[src/rtl/ram16_access_bridge.sv]
// Host-side front end for the RAM16 4x32 byte-enable store.
// Translates byte/half/word requests on a valid/ready channel into
// word address + byte-lane mask, returns lane-extracted read data one
// cycle after acceptance, and zero-initialises the RAM after reset or
// on a clr request (RAM16 itself has no reset).
//
// Handshake: a request transfers on any rising CLK where
// req_valid && req_ready. The host keeps the request stable while
// req_valid && !req_ready. Every transfer produces exactly one
// rsp_valid pulse on the following cycle; there is no response
// backpressure.
module ram16_access_bridge #(
    parameter logic [31:0] INIT_VALUE = 32'h0000_0000
) (
    input  logic        CLK,
    input  logic        RST,
    input  logic        clr,
    output logic        init_done,
    input  logic        req_valid,
    output logic        req_ready,
    input  logic        req_we,
    input  logic [1:0]  req_size,
    input  logic [3:0]  req_addr,
    input  logic [31:0] req_wdata,
    output logic        rsp_valid,
    output logic        rsp_err,
    output logic [31:0] rsp_rdata,
    output logic        ram_en,
    output logic [3:0]  ram_we,
    output logic [1:0]  ram_a,
    output logic [31:0] ram_di,
    input  logic [31:0] ram_do
);

    typedef enum logic {
        ST_INIT = 1'b0,
        ST_IDLE = 1'b1
    } state_t;

    state_t      state;
    state_t      state_next;
    logic [1:0]  cnt;
    logic [1:0]  cnt_next;

    logic        misaligned;
    logic [3:0]  lane_mask;
    logic [31:0] size_mask;
    logic [4:0]  lane_shift;
    logic        accept;

    // Request decode: alignment check, byte-lane mask, data mask and shift.
    always_comb begin
        misaligned = 1'b0;
        lane_mask  = 4'h0;
        size_mask  = 32'h0;
        lane_shift = {req_addr[1:0], 3'b000};
        case (req_size)
            2'd0: begin
                lane_mask = 4'b0001 << req_addr[1:0];
                size_mask = 32'h0000_00FF;
            end
            2'd1: begin
                misaligned = req_addr[0];
                lane_mask  = 4'b0011 << {req_addr[1], 1'b0};
                size_mask  = 32'h0000_FFFF;
            end
            2'd2: begin
                misaligned = (req_addr[1:0] != 2'b00);
                lane_mask  = 4'hF;
                size_mask  = 32'hFFFF_FFFF;
            end
            default: begin
                misaligned = 1'b1;
                lane_mask  = 4'h0;
                size_mask  = 32'h0;
            end
        endcase
    end

    assign accept = req_valid && req_ready;

    // Next-state logic and combinational RAM port / ready drive.
    always_comb begin
        state_next = state;
        cnt_next   = cnt;
        req_ready  = 1'b0;
        ram_en     = 1'b0;
        ram_we     = 4'h0;
        ram_a      = 2'd0;
        ram_di     = 32'h0;
        if (!RST) begin
            case (state)
                ST_INIT: begin
                    ram_en   = 1'b1;
                    ram_we   = 4'hF;
                    ram_a    = cnt;
                    ram_di   = INIT_VALUE;
                    cnt_next = cnt + 2'd1;
                    if (cnt == 2'd3) begin
                        state_next = ST_IDLE;
                        cnt_next   = 2'd0;
                    end
                end
                ST_IDLE: begin
                    if (clr) begin
                        // clr wins over a simultaneous request.
                        state_next = ST_INIT;
                        cnt_next   = 2'd0;
                    end else begin
                        req_ready = 1'b1;
                        if (req_valid && !misaligned) begin
                            ram_en = 1'b1;
                            ram_a  = req_addr[3:2];
                            if (req_we) begin
                                ram_we = lane_mask;
                                ram_di = (req_wdata & size_mask) << lane_shift;
                            end
                        end
                    end
                end
                default: begin
                    state_next = ST_INIT;
                    cnt_next   = 2'd0;
                end
            endcase
        end
    end

    // State register, sweep counter and sticky init_done flag.
    always_ff @(posedge CLK) begin
        if (RST) begin
            state     <= ST_INIT;
            cnt       <= 2'd0;
            init_done <= 1'b0;
        end else begin
            state <= state_next;
            cnt   <= cnt_next;
            if (state == ST_INIT && cnt == 2'd3) begin
                init_done <= 1'b1;
            end
        end
    end

    // Response register: pulse after every accept, hold data otherwise.
    always_ff @(posedge CLK) begin
        if (RST) begin
            rsp_valid <= 1'b0;
            rsp_err   <= 1'b0;
            rsp_rdata <= 32'h0;
        end else begin
            rsp_valid <= accept;
            if (accept) begin
                rsp_err <= misaligned;
                if (misaligned || req_we) begin
                    rsp_rdata <= 32'h0;
                end else begin
                    rsp_rdata <= (ram_do >> lane_shift) & size_mask;
                end
            end
        end
    end

endmodule

[config.mk]
export PLATFORM = ihp-sg13g2
export DESIGN_NAME = ram16_access_bridge
export DESIGN_NICKNAME = d
export VERILOG_FILES = /design/src/rtl/ram16_access_bridge.sv
export SDC_FILE = /design/constraint.sdc
export NUM_CORES = 1
export LEC_CHECK = 0
export BUFFER_PORTS_ARGS = -buffer_cell sg13g2_buf_4
export CAP_MARGIN = 20
export CORE_UTILIZATION = 49
export DETAILED_ROUTE_END_ITERATION = 8
export PLACE_DENSITY = 0.81
export REMOVE_ABC_BUFFERS = 1
export SLEW_MARGIN = 20
export SYNTH_ARGS = -nofsm -noshare
export SYNTH_HDL_FRONTEND = slang
export SYNTH_SLANG_ARGS = --single-unit
[constraint.sdc]
create_clock -name CLK -period 1.4 [get_ports CLK]
set_clock_uncertainty 0.2 [all_clocks]
set_input_delay 0 -clock CLK [delete_from_list [all_inputs] [get_ports CLK]]
set_output_delay 0 -clock CLK [all_outputs]
set_load 0.01 [all_outputs]
==> results of run 1 <==
[state kept, by name, indices dropped and copies added (netlist names)]
register and count:
state 1, init_done 1, rsp_rdata 32, rsp_valid 1
rsp_err 1, cnt 2
[power by group through the flow]
stage,Combinational (mW),Clock [mW],Sequential [mW]
after CTS,0.510,0.514,1.48
after floorplan,0.176,0,1.50
after detailed placement,0.422,0,1.50
after global placement,0.408,0,1.50
final,0.543,0.513,1.48
after global routing,0.580,0.560,1.48
[metrics by stage]
step / std cells / setup TNS, ps / hold slack [ps] / power (mW)
finish: 648 / -1360 / 17.9 / 2.54
global route: 648 / -4580 / 21.6 / 2.62
CTS: 642 / -684 / 4.12 / 2.50
floorplan: 377 / -3260 / -165 / 1.67
global placement: 578 / 0 / -36.2 / 1.91
detailed placement: 578 / -11.2 / -38.6 / 1.92
[path summary, 6_finish.rpt]
path | to | slack, ps
setup / recovery | ram_we[1] | -100
hold / removal | ram_di[7] | 20
setup reg to reg | rsp_rdata[16]$_SDFFE_PP0P_ | -10
hold reg to reg | rsp_rdata[14]$_SDFFE_PP0P_ | 100
[cell type report]
cell class | instances | area (sq um) | area share, %
clock buffer | 9 | 131 | 1.47
clock inverter | 2 | 10.9 | 0.122
timing repair buffer | 260 | 3570 | 40.2
inverter | 8 | 43.5 | 0.490
tie | 38 | 276 | 3.10
sequential | 38 | 1860 | 21.0
multi-input combinational | 293 | 3000 | 33.7
[per-layer routing]
| layer | part of all wire, % | track usage (%) | vias up | wire, microns |
|---|---|---|---|---|
| Metal3 | 36 | 15.8 | 225 | 6600 |
| Metal5 | 0 | 0 | - | 0 |
| Metal4 | 9.2 | 1.05 | 0 | 1690 |
| Metal2 | 55 | 38.1 | 1726 | 10100 |
| Metal1 | - | - | 1815 | - |
[what timing repair did]
action / in CTS / in global routing
endpoints found under the hold margin: 37 / 0
pin swaps: 15 / 11
setup buffers: 9 / 9
endpoints found under the setup margin: 49 / 69
hold buffers: 44 / 0
resized for setup: 16 / 32
cloned: 0 / 0
[kinds of logic (layout without fill, tap and decap cells)]
family / after synthesis / after routing / synth area share, %
xor+xnor: 1 / 1 / 0.283
other cells: 1 / 38 / 0.142
mux: 24 / 24 / 9.28
compound gates: 111 / 111 / 21.2
simple gates: 157 / 157 / 26.4
buf+inv: 42 / 279 / 6.38
flops: 38 / 38 / 36.3
[synth_stat cells]
master / n
mux2_1: 22
a21o_1: 14
buf_1: 30
nand4_1: 2
dfrbpq_1: 38
nand2b_1: 11
nor2b_2: 1
buf_2: 2
xor2_1: 1
or2_1: 2
a21oi_1: 38
o21ai_1: 43
nor4_2: 2
nand3_1: 6
tiehi: 1
inv_1: 8
buf_8: 2
nor3_1: 9
mux4_1: 2
nor2_1: 25
nand3b_1: 1
nor2b_1: 39
and2_1: 23
a22oi_1: 16
nand2_1: 36
[worst max-delay path: stages, from the launching register on]
cell	delay [ps]
dfrbpq_2	200
nand3b_1	130
buf_2	120
nor2_2	70
nand3_1	90
buf_4	110
buf_8	80
o21ai_1	120
buf_4	130
[layout by cell type (no fill, tap or decap), drive strengths merged]
master,netlist,routed
or2,2,2
nor2b,40,40
o21ai,43,43
a21o,14,14
a21oi,38,38
dfrbpq,38,38
nor4,2,2
nor2,25,25
dlygate4sd3,0,44
inv,8,10
and2,23,23
nand3b,1,1
nand2b,11,11
nor3,9,9
nand4,2,2
buf,34,225
tiehi,1,38
mux2,22,22
nand3,6,6
nand2,36,36
mux4,2,2
xor2,1,1
a22oi,16,16
==> flow_metrics.env, run 1 <==
export IMPL_cts_tree="done"
export IMPL_io_pins=150
export IMPL_worstSetupPathType="register to output pin"
export IMPL_startpoint_type="register"
export IMPL_slew_headroom_pct=92.5
export IMPL_cts_root_buf="buf_4"
export IMPL_p_int_mw=2.03
export IMPL_r2r_start="state$_SDFF_PP0_"
export IMPL_synth_seq_cells=38
export IMPL_comb_power_share_pct=21.4
export IMPL_place_area_sq_mm=0.00769
export IMPL_rsz0062_at_grt="true"
export IMPL_ant_nets=0
export IMPL_swShare_pct=20.0
export IMPL_fp_coreArea_sq_mm=0.0100
export IMPL_route_detailed_drc=0
export IMPL_hold_depth=3
export IMPL_cts_made_buffers=9
export IMPL_n_antenna_cell=0
export IMPL_drv_fanout=0
export IMPL_violations="negative setup slack"
export IMPL_grt_pass1_wl_mm=27.3
export IMPL_max_freq_mhz=668
export IMPL_grt_overflow_total=0
export IMPL_yosysWarnings=1
export IMPL_fin_crit_ps=1500
export IMPL_finalMaxSlewViolations=0
export IMPL_io_buffers=149
export IMPL_share_seq_of_total_power_pct=58.3
export IMPL_worst_slew_pin_slew_ps=189
export IMPL_vias=3766
export IMPL_drive_above_1_share_pct=31.0
export IMPL_utilization_pct=88.9
export IMPL_grt_max_degree=9
export IMPL_die_area_sq_mm=0.0188
export IMPL_drt_pass1_iter_count=4
export IMPL_globalplace_congestion=0.557
export IMPL_die_w_microns=137
export IMPL_yosysTopAreaCell="dfrbpq_1"
export IMPL_ir_drop_uv=4440
export IMPL_start_util_pct=51.2
export IMPL_avgSynthCellArea_sq_um=13.7
export IMPL_cts_sinks=38
export IMPL_drt_vias_per_instance=5.81
export IMPL_post_route_period_util_pct=107
export IMPL_cp_required_ps=1200
export IMPL_startpoint="state$_SDFF_PP0_"
export IMPL_place_ws_ps=-11.2
export IMPL_drtIter0Drc=335
export IMPL_cp_arrival_ps=1300
export IMPL_endpoint_kind="output pin"
export IMPL_switchingPower_mw=0.508
export IMPL_hold_violations=0
export IMPL_ys_types=25
export IMPL_ys_seq_area_share_pct=36.3
export IMPL_hold_path_class="primary input to output pin"
export IMPL_synth_cells=374
export IMPL_rows=26
export IMPL_synthTopCellsByArea="dfrbpq_1 36%, mux2_1 7.8%, o21ai_1 7.6%"
export IMPL_critPathMaxFanout=7
export IMPL_n_tap_cell=0
export IMPL_die_y_microns=137
export IMPL_htree_levels=3
export IMPL_worst_slack_ps=-96.2
export IMPL_grt_pass1_vias=3705
export IMPL_setup_violations_final=27
export IMPL_fillers=331
export IMPL_routed_wl_mm=18.4
export IMPL_powerDensity_mw_per_mm2=285
export IMPL_clock_path_buffers=2
export IMPL_synth_top_area_share_pct=36.3
export IMPL_wire_per_inst_microns=28.4
export IMPL_status="finished, violations left"
export IMPL_grt_antenna_before_repair=0
export IMPL_min_from="req_wdata[7]"
export IMPL_syn_to_final_growth_pct=73.6
export IMPL_p_clk_share_pct=20.2
export IMPL_final_nets=723
export IMPL_hpwl_mm=13.4
export IMPL_final_cell_area_sq_mm=0.00889
export IMPL_syn_cell_area_sq_mm=0.00512
export IMPL_reg2reg_depth=6
export IMPL_track_usage_pct=13.0
export IMPL_path_clk_slew_ps=50
export IMPL_max_cap_violations=0
export IMPL_insertion_delay_ps=240
export IMPL_leakage_nw=169
(Power assumes the default switching activity.)
==> run 2, diff against run 1 <==
- CORE_UTILIZATION: 49 -> 44
- PLACE_DENSITY: 0.81 -> 0.77
- clock period: 1.4 -> 1.25 ns (I/O delays scaled with it)
==> flow_metrics.env, run 2 (synthesis results as in run 1) <==
export IMPL_routed_wl_mm=16.6
export IMPL_globalplace_congestion=0.541
export IMPL_metal3WireLength_mm=6.26
export IMPL_reg2reg_depth=6
export IMPL_rows=28
export IMPL_max_freq_mhz=696
export IMPL_final_common_cell="buf_4"
export IMPL_finalMaxSlewViolations=0
export IMPL_largest_reg_flops=32
export IMPL_hold_violations=2
export IMPL_cts_tree="done"
export IMPL_cts_root_buf="buf_4"
export IMPL_grt_max_degree=9
export IMPL_io_buffers=149
export IMPL_fin_crit_ps=1440
export IMPL_cp_required_ps=1050
export IMPL_n_tap_cell=0
export IMPL_violations="negative hold slack, negative setup slack"
export IMPL_wire_per_inst_microns=25.5
export IMPL_final_nets=728
export IMPL_insertion_delay_ps=220
export IMPL_drt_vias_per_instance=5.46
export IMPL_clock_path_buffers=2
export IMPL_max_cap_violations=0
export IMPL_powerDensity_mw_per_mm2=310
export IMPL_critPathMaxFanout=5
export IMPL_slowest_stage="dfrbpq_2"
export IMPL_ir_drop_uv=2720
export IMPL_regMostFlops="rsp_rdata"
export IMPL_startpoint_type="register"
export IMPL_utilization_pct=79.5
export IMPL_crit_top_cell="buf_2"
export IMPL_hpwl_mm=12.8
export IMPL_wl_metal2_mm=9.79
export IMPL_cts_sinks=38
export IMPL_cpPeakStageDelay_ps=200
export IMPL_post_route_period_util_pct=115
export IMPL_slew_headroom_pct=92.3
export IMPL_route_detailed_drc=0
export IMPL_io_pins=150
export IMPL_worstSetupPathType="register to output pin"
export IMPL_drt_pass1_iter_count=4
export IMPL_htree_levels=3
export IMPL_grt_pass1_wl_mm=24.9
export IMPL_path_clk_slew_ps=40
export IMPL_hold_buffers=47
export IMPL_fp_coreArea_sq_mm=0.0114
export IMPL_whs_ps=-55.4
export IMPL_rsz0062_at_grt="true"
export IMPL_biggestRegsByFlops="rsp_rdata (32), cnt (2)"
export IMPL_timing_setup_tns_ps=-5040
export IMPL_die_area_sq_mm=0.0204
export IMPL_leakage_nw=243
export IMPL_place_ws_ps=-82.8
export IMPL_path_cells="nor2b_2 > nand4_1 > buf_2 > nor4_2 > buf_2 > and2_2 > buf_8"
export IMPL_cts_made_buffers=9
export IMPL_status="finished, violations left"
export IMPL_drtIter0Drc=256
export IMPL_start_util_pct=45.0
export IMPL_setup_violations_final=52
export IMPL_hold_path_class="primary input to register"
export IMPL_endpoint_kind="output pin"
export IMPL_n_antenna_cell=0
export IMPL_die_w_microns=143
export IMPL_vias=3563
export IMPL_grt_pass1_vias=3634
export IMPL_die_y_microns=143
export IMPL_drv_fanout=0
export IMPL_worst_slack_ps=-187
export IMPL_hold_depth=6
export IMPL_cp_arrival_ps=1240
export IMPL_grt_antenna_before_repair=0
export IMPL_grt_overflow_total=0
export IMPL_worst_slew_pin_slew_ps=194
export IMPL_drive_above_1_share_pct=33.2
export IMPL_dr_wl_metal4_microns=595
export IMPL_syn_to_final_growth_pct=76.7
export IMPL_ant_nets=0
export IMPL_final_cell_mix="148 x buf_4, 46 x dlygate4sd3_1, 43 x o21ai_1"
export IMPL_track_usage_pct=10.9
==> run 2: cell count changes in the layout (fill, tap and decap cells not counted), sizes merged <==
| cell | change |
|---|---|
| dlygate4sd3 | +2 |
| dlygate4sd2 | +1 |
| buf | +2 |
==> run 2: report_power, final <==
group	switching, mW	internal (mW)	total (mW)
Sequential	0.00500	1.65	1.66
Combinational	0.246	0.350	0.596
Clock	0.285	0.269	0.554
==> run 2: stage by stage <==
step	cell area, sq um	total power, mW	hold slack (ps)	std cells
floorplan	5110	1.88	-165	377
global placement	7730	2.14	-5.00	584
detailed placement	7730	2.15	-4.87	584
CTS	8870	2.80	-63.8	651
global route	9050	2.92	-23.4	653
finish	9050	2.81	-55.4	653
==> run 2: final cells by class <==
class                      count  area [sq um]
clock buffer                   9           131
inverter                       8          43.5
timing repair buffer         265          3690
clock inverter                 2          10.9
sequential                    38          1860
tie                           38           276
fill                         458          2330
multi-input combinational    293          3040
==> run 2: worst max-delay path, delay by kind of cell (launching register included) <==
family	cells	cell delay, ps
and+or+nand+nor	4	480
DFF	1	200
buffers and inverters	3	330
==> run 2: worst paths after layout <==
check	from	to	slack, ps
setup / recovery	state$_SDFF_PP0_	ram_di[6]	-190
hold / removal	clr	state$_SDFF_PP0_	-60
setup reg to reg	state$_SDFF_PP0_	rsp_rdata[24]$_SDFFE_PP0P_	-50
hold reg to reg	rsp_rdata[23]$_SDFFE_PP0P_	rsp_rdata[23]$_SDFFE_PP0P_	90
==> run 2: layer usage <==
layer / track usage, % / part of all wire, %
Metal4: 0.160 / 3.6
Metal2: 30.0 / 59
Metal5: 0 / 0
Metal3: 15.4 / 38
==> run 2: timing repair <==
| item | 4_1_cts | 5_1_grt |
|---|---|---|
| pin swaps | 29 | 23 |
| gates resized for setup | 36 | 29 |
| endpoints found under the setup margin | 68 | 71 |
| hold endpoints to repair | 38 | 2 |
| gates cloned | 0 | 0 |
| setup buffers | 20 | 5 |
==> run 3, diff against run 2 <==
- MAX_ROUTING_LAYER: default -> Metal4
==> flow_metrics.env, run 3 (synthesis results as in run 1) <==
export IMPL_status="finished, violations left"
export IMPL_violations="negative hold slack, negative setup slack"
export IMPL_ant_nets=0
export IMPL_n_tap_cell=0
export IMPL_globalplace_congestion=0.674
export IMPL_dr_wl_metal4_microns=812
export IMPL_max_cap_violations=0
export IMPL_drv_fanout=0
export IMPL_worst_slack_ps=-197
export IMPL_leakage_nw=243
export IMPL_insertion_delay_ps=220
export IMPL_place_ws_ps=-82.8
export IMPL_final_nets=728
export IMPL_drive_above_1_share_pct=33.2
export IMPL_grt_overflow_total=0
export IMPL_post_route_period_util_pct=116
export IMPL_die_area_sq_mm=0.0204
export IMPL_htree_levels=3
export IMPL_p_clk_share_pct=19.6
export IMPL_io_buffers=149
export IMPL_start_util_pct=45.0
export IMPL_ir_drop_uv=2710
export IMPL_utilization_pct=79.5
export IMPL_fp_coreArea_sq_mm=0.0114
export IMPL_worst_slew_pin_slew_ps=206
export IMPL_path_clk_slew_ps=40
export IMPL_final_common_cell="buf_4"
export IMPL_hpwl_mm=12.8
export IMPL_hold_violations=2
export IMPL_grt_max_degree=9
export IMPL_switchingPower_mw=0.533
export IMPL_swShare_pct=19.0
export IMPL_cts_made_buffers=9
export IMPL_wl_metal2_mm=9.54
export IMPL_cp_required_ps=1050
export IMPL_cts_root_buf="buf_4"
export IMPL_grt_antenna_before_repair=0
export IMPL_slew_headroom_pct=91.8
export IMPL_wire_per_inst_microns=25.4
export IMPL_io_pins=150
export IMPL_grt_pass1_wl_mm=25.0
export IMPL_worstSetupPathType="register to output pin"
export IMPL_n_antenna_cell=0
export IMPL_drt_vias_per_instance=5.43
export IMPL_topRoutingLayerUsed="Metal4"
export IMPL_vias=3548
export IMPL_multiInputGateArea_sq_mm=0.00304
export IMPL_powerDensity_mw_per_mm2=310
export IMPL_regArea_sq_mm=0.00186
export IMPL_whs_ps=-55.2
export IMPL_rows=28
export IMPL_max_freq_mhz=691
export IMPL_grt_pass1_vias=3649
export IMPL_drt_pass1_iter_count=4
export IMPL_timing_setup_tns_ps=-4980
export IMPL_clock_path_buffers=2
export IMPL_biggestRegsByFlops="rsp_rdata (32), cnt (2)"
export IMPL_regMostFlops="rsp_rdata"
export IMPL_cts_tree="done"
export IMPL_cp_arrival_ps=1250
export IMPL_finalMaxSlewViolations=0
export IMPL_startpoint_type="register"
export IMPL_rsz0062_at_grt="true"
export IMPL_die_w_microns=143
export IMPL_critPathMaxFanout=5
export IMPL_hold_path_class="primary input to register"
export IMPL_metal3WireLength_mm=6.22
export IMPL_drtIter0Drc=255
export IMPL_track_usage_pct=15.2
export IMPL_p_int_mw=2.27
export IMPL_comb_power_share_pct=21.2
export IMPL_setup_violations_final=48
export IMPL_share_seq_of_total_power_pct=59.1
export IMPL_cts_sinks=38
export IMPL_endpoint_kind="output pin"
export IMPL_fin_crit_ps=1450
export IMPL_final_cell_mix="148 x buf_4, 46 x dlygate4sd3_1, 43 x o21ai_1"
export IMPL_largest_reg_flops=32
export IMPL_route_detailed_drc=0
export IMPL_fillers=458
export IMPL_syn_to_final_growth_pct=76.7
export IMPL_routed_wl_mm=16.6
export IMPL_hold_buffers=47
export IMPL_die_y_microns=143
-- run 3: cell type report --
class / count / area share, %
Clock buffer: 9 / 1.44
Clock inverter: 2 / 0.120
Inverter: 8 / 0.481
Multi-Input combinational cell: 293 / 33.6
Sequential cell: 38 / 20.6
Tie cell: 38 / 3.05
Timing Repair Buffer: 265 / 40.7
-- run 3: critical path, stage by stage (launching register included) --
cell,delay [ps]
dfrbpq_2,200
nor2b_2,110
nand4_1,120
buf_2,120
nor4_2,140
buf_2,140
and2_2,130
buf_8,70
-- run 3: power by group through the flow --
stage | Sequential (mW) | Combinational [mW] | Clock [mW]
after floorplan | 1.68 | 0.197 | 0
after global placement | 1.68 | 0.464 | 0
after detailed placement | 1.68 | 0.474 | 0
after CTS | 1.66 | 0.579 | 0.563
after global routing | 1.66 | 0.642 | 0.623
final | 1.66 | 0.596 | 0.551
-- run 3: final timing paths --
| kind | end | from | cells past startpoint | slack (ps) |
|---|---|---|---|---|
| worst max-delay path | ram_di[6] | state$_SDFF_PP0_ | 7 | -200 |
| worst min-delay path | state$_SDFF_PP0_ | clr | 6 | -60 |
| worst min register to register | rsp_rdata[23]$_SDFFE_PP0P_ | rsp_rdata[23]$_SDFFE_PP0P_ | 2 | 90 |
| worst max register to register | rsp_rdata[24]$_SDFFE_PP0P_ | state$_SDFF_PP0_ | 6 | -50 |
-- run 3: layer usage --
| metal | global-route usage (%) | vias up |
|---|---|---|
| Metal3 | 15.3 | 102 |
| Metal5 | - | - |
| Metal4 | 0.160 | 0 |
| Metal2 | 30.1 | 1615 |
| Metal1 | - | 1831 |
-- run 3: timing repair --
item / 4_1_cts / 5_1_grt
gates resized for setup: 36 / 29
setup buffers: 20 / 5
setup endpoints to repair: 68 / 71
pin swaps: 29 / 23
hold endpoints to repair: 38 / 2
-- run 3: through the flow --
step	power (mW)	hold WS (ps)	instance area (sq um)	instances
after floorplan	1.88	-165	5110	377
after global placement	2.14	-5.00	7730	584
after detailed placement	2.15	-4.87	7730	584
after global routing	2.92	-23.7	9050	653
final	2.81	-55.2	9050	653
after CTS	2.80	-63.8	8870	651
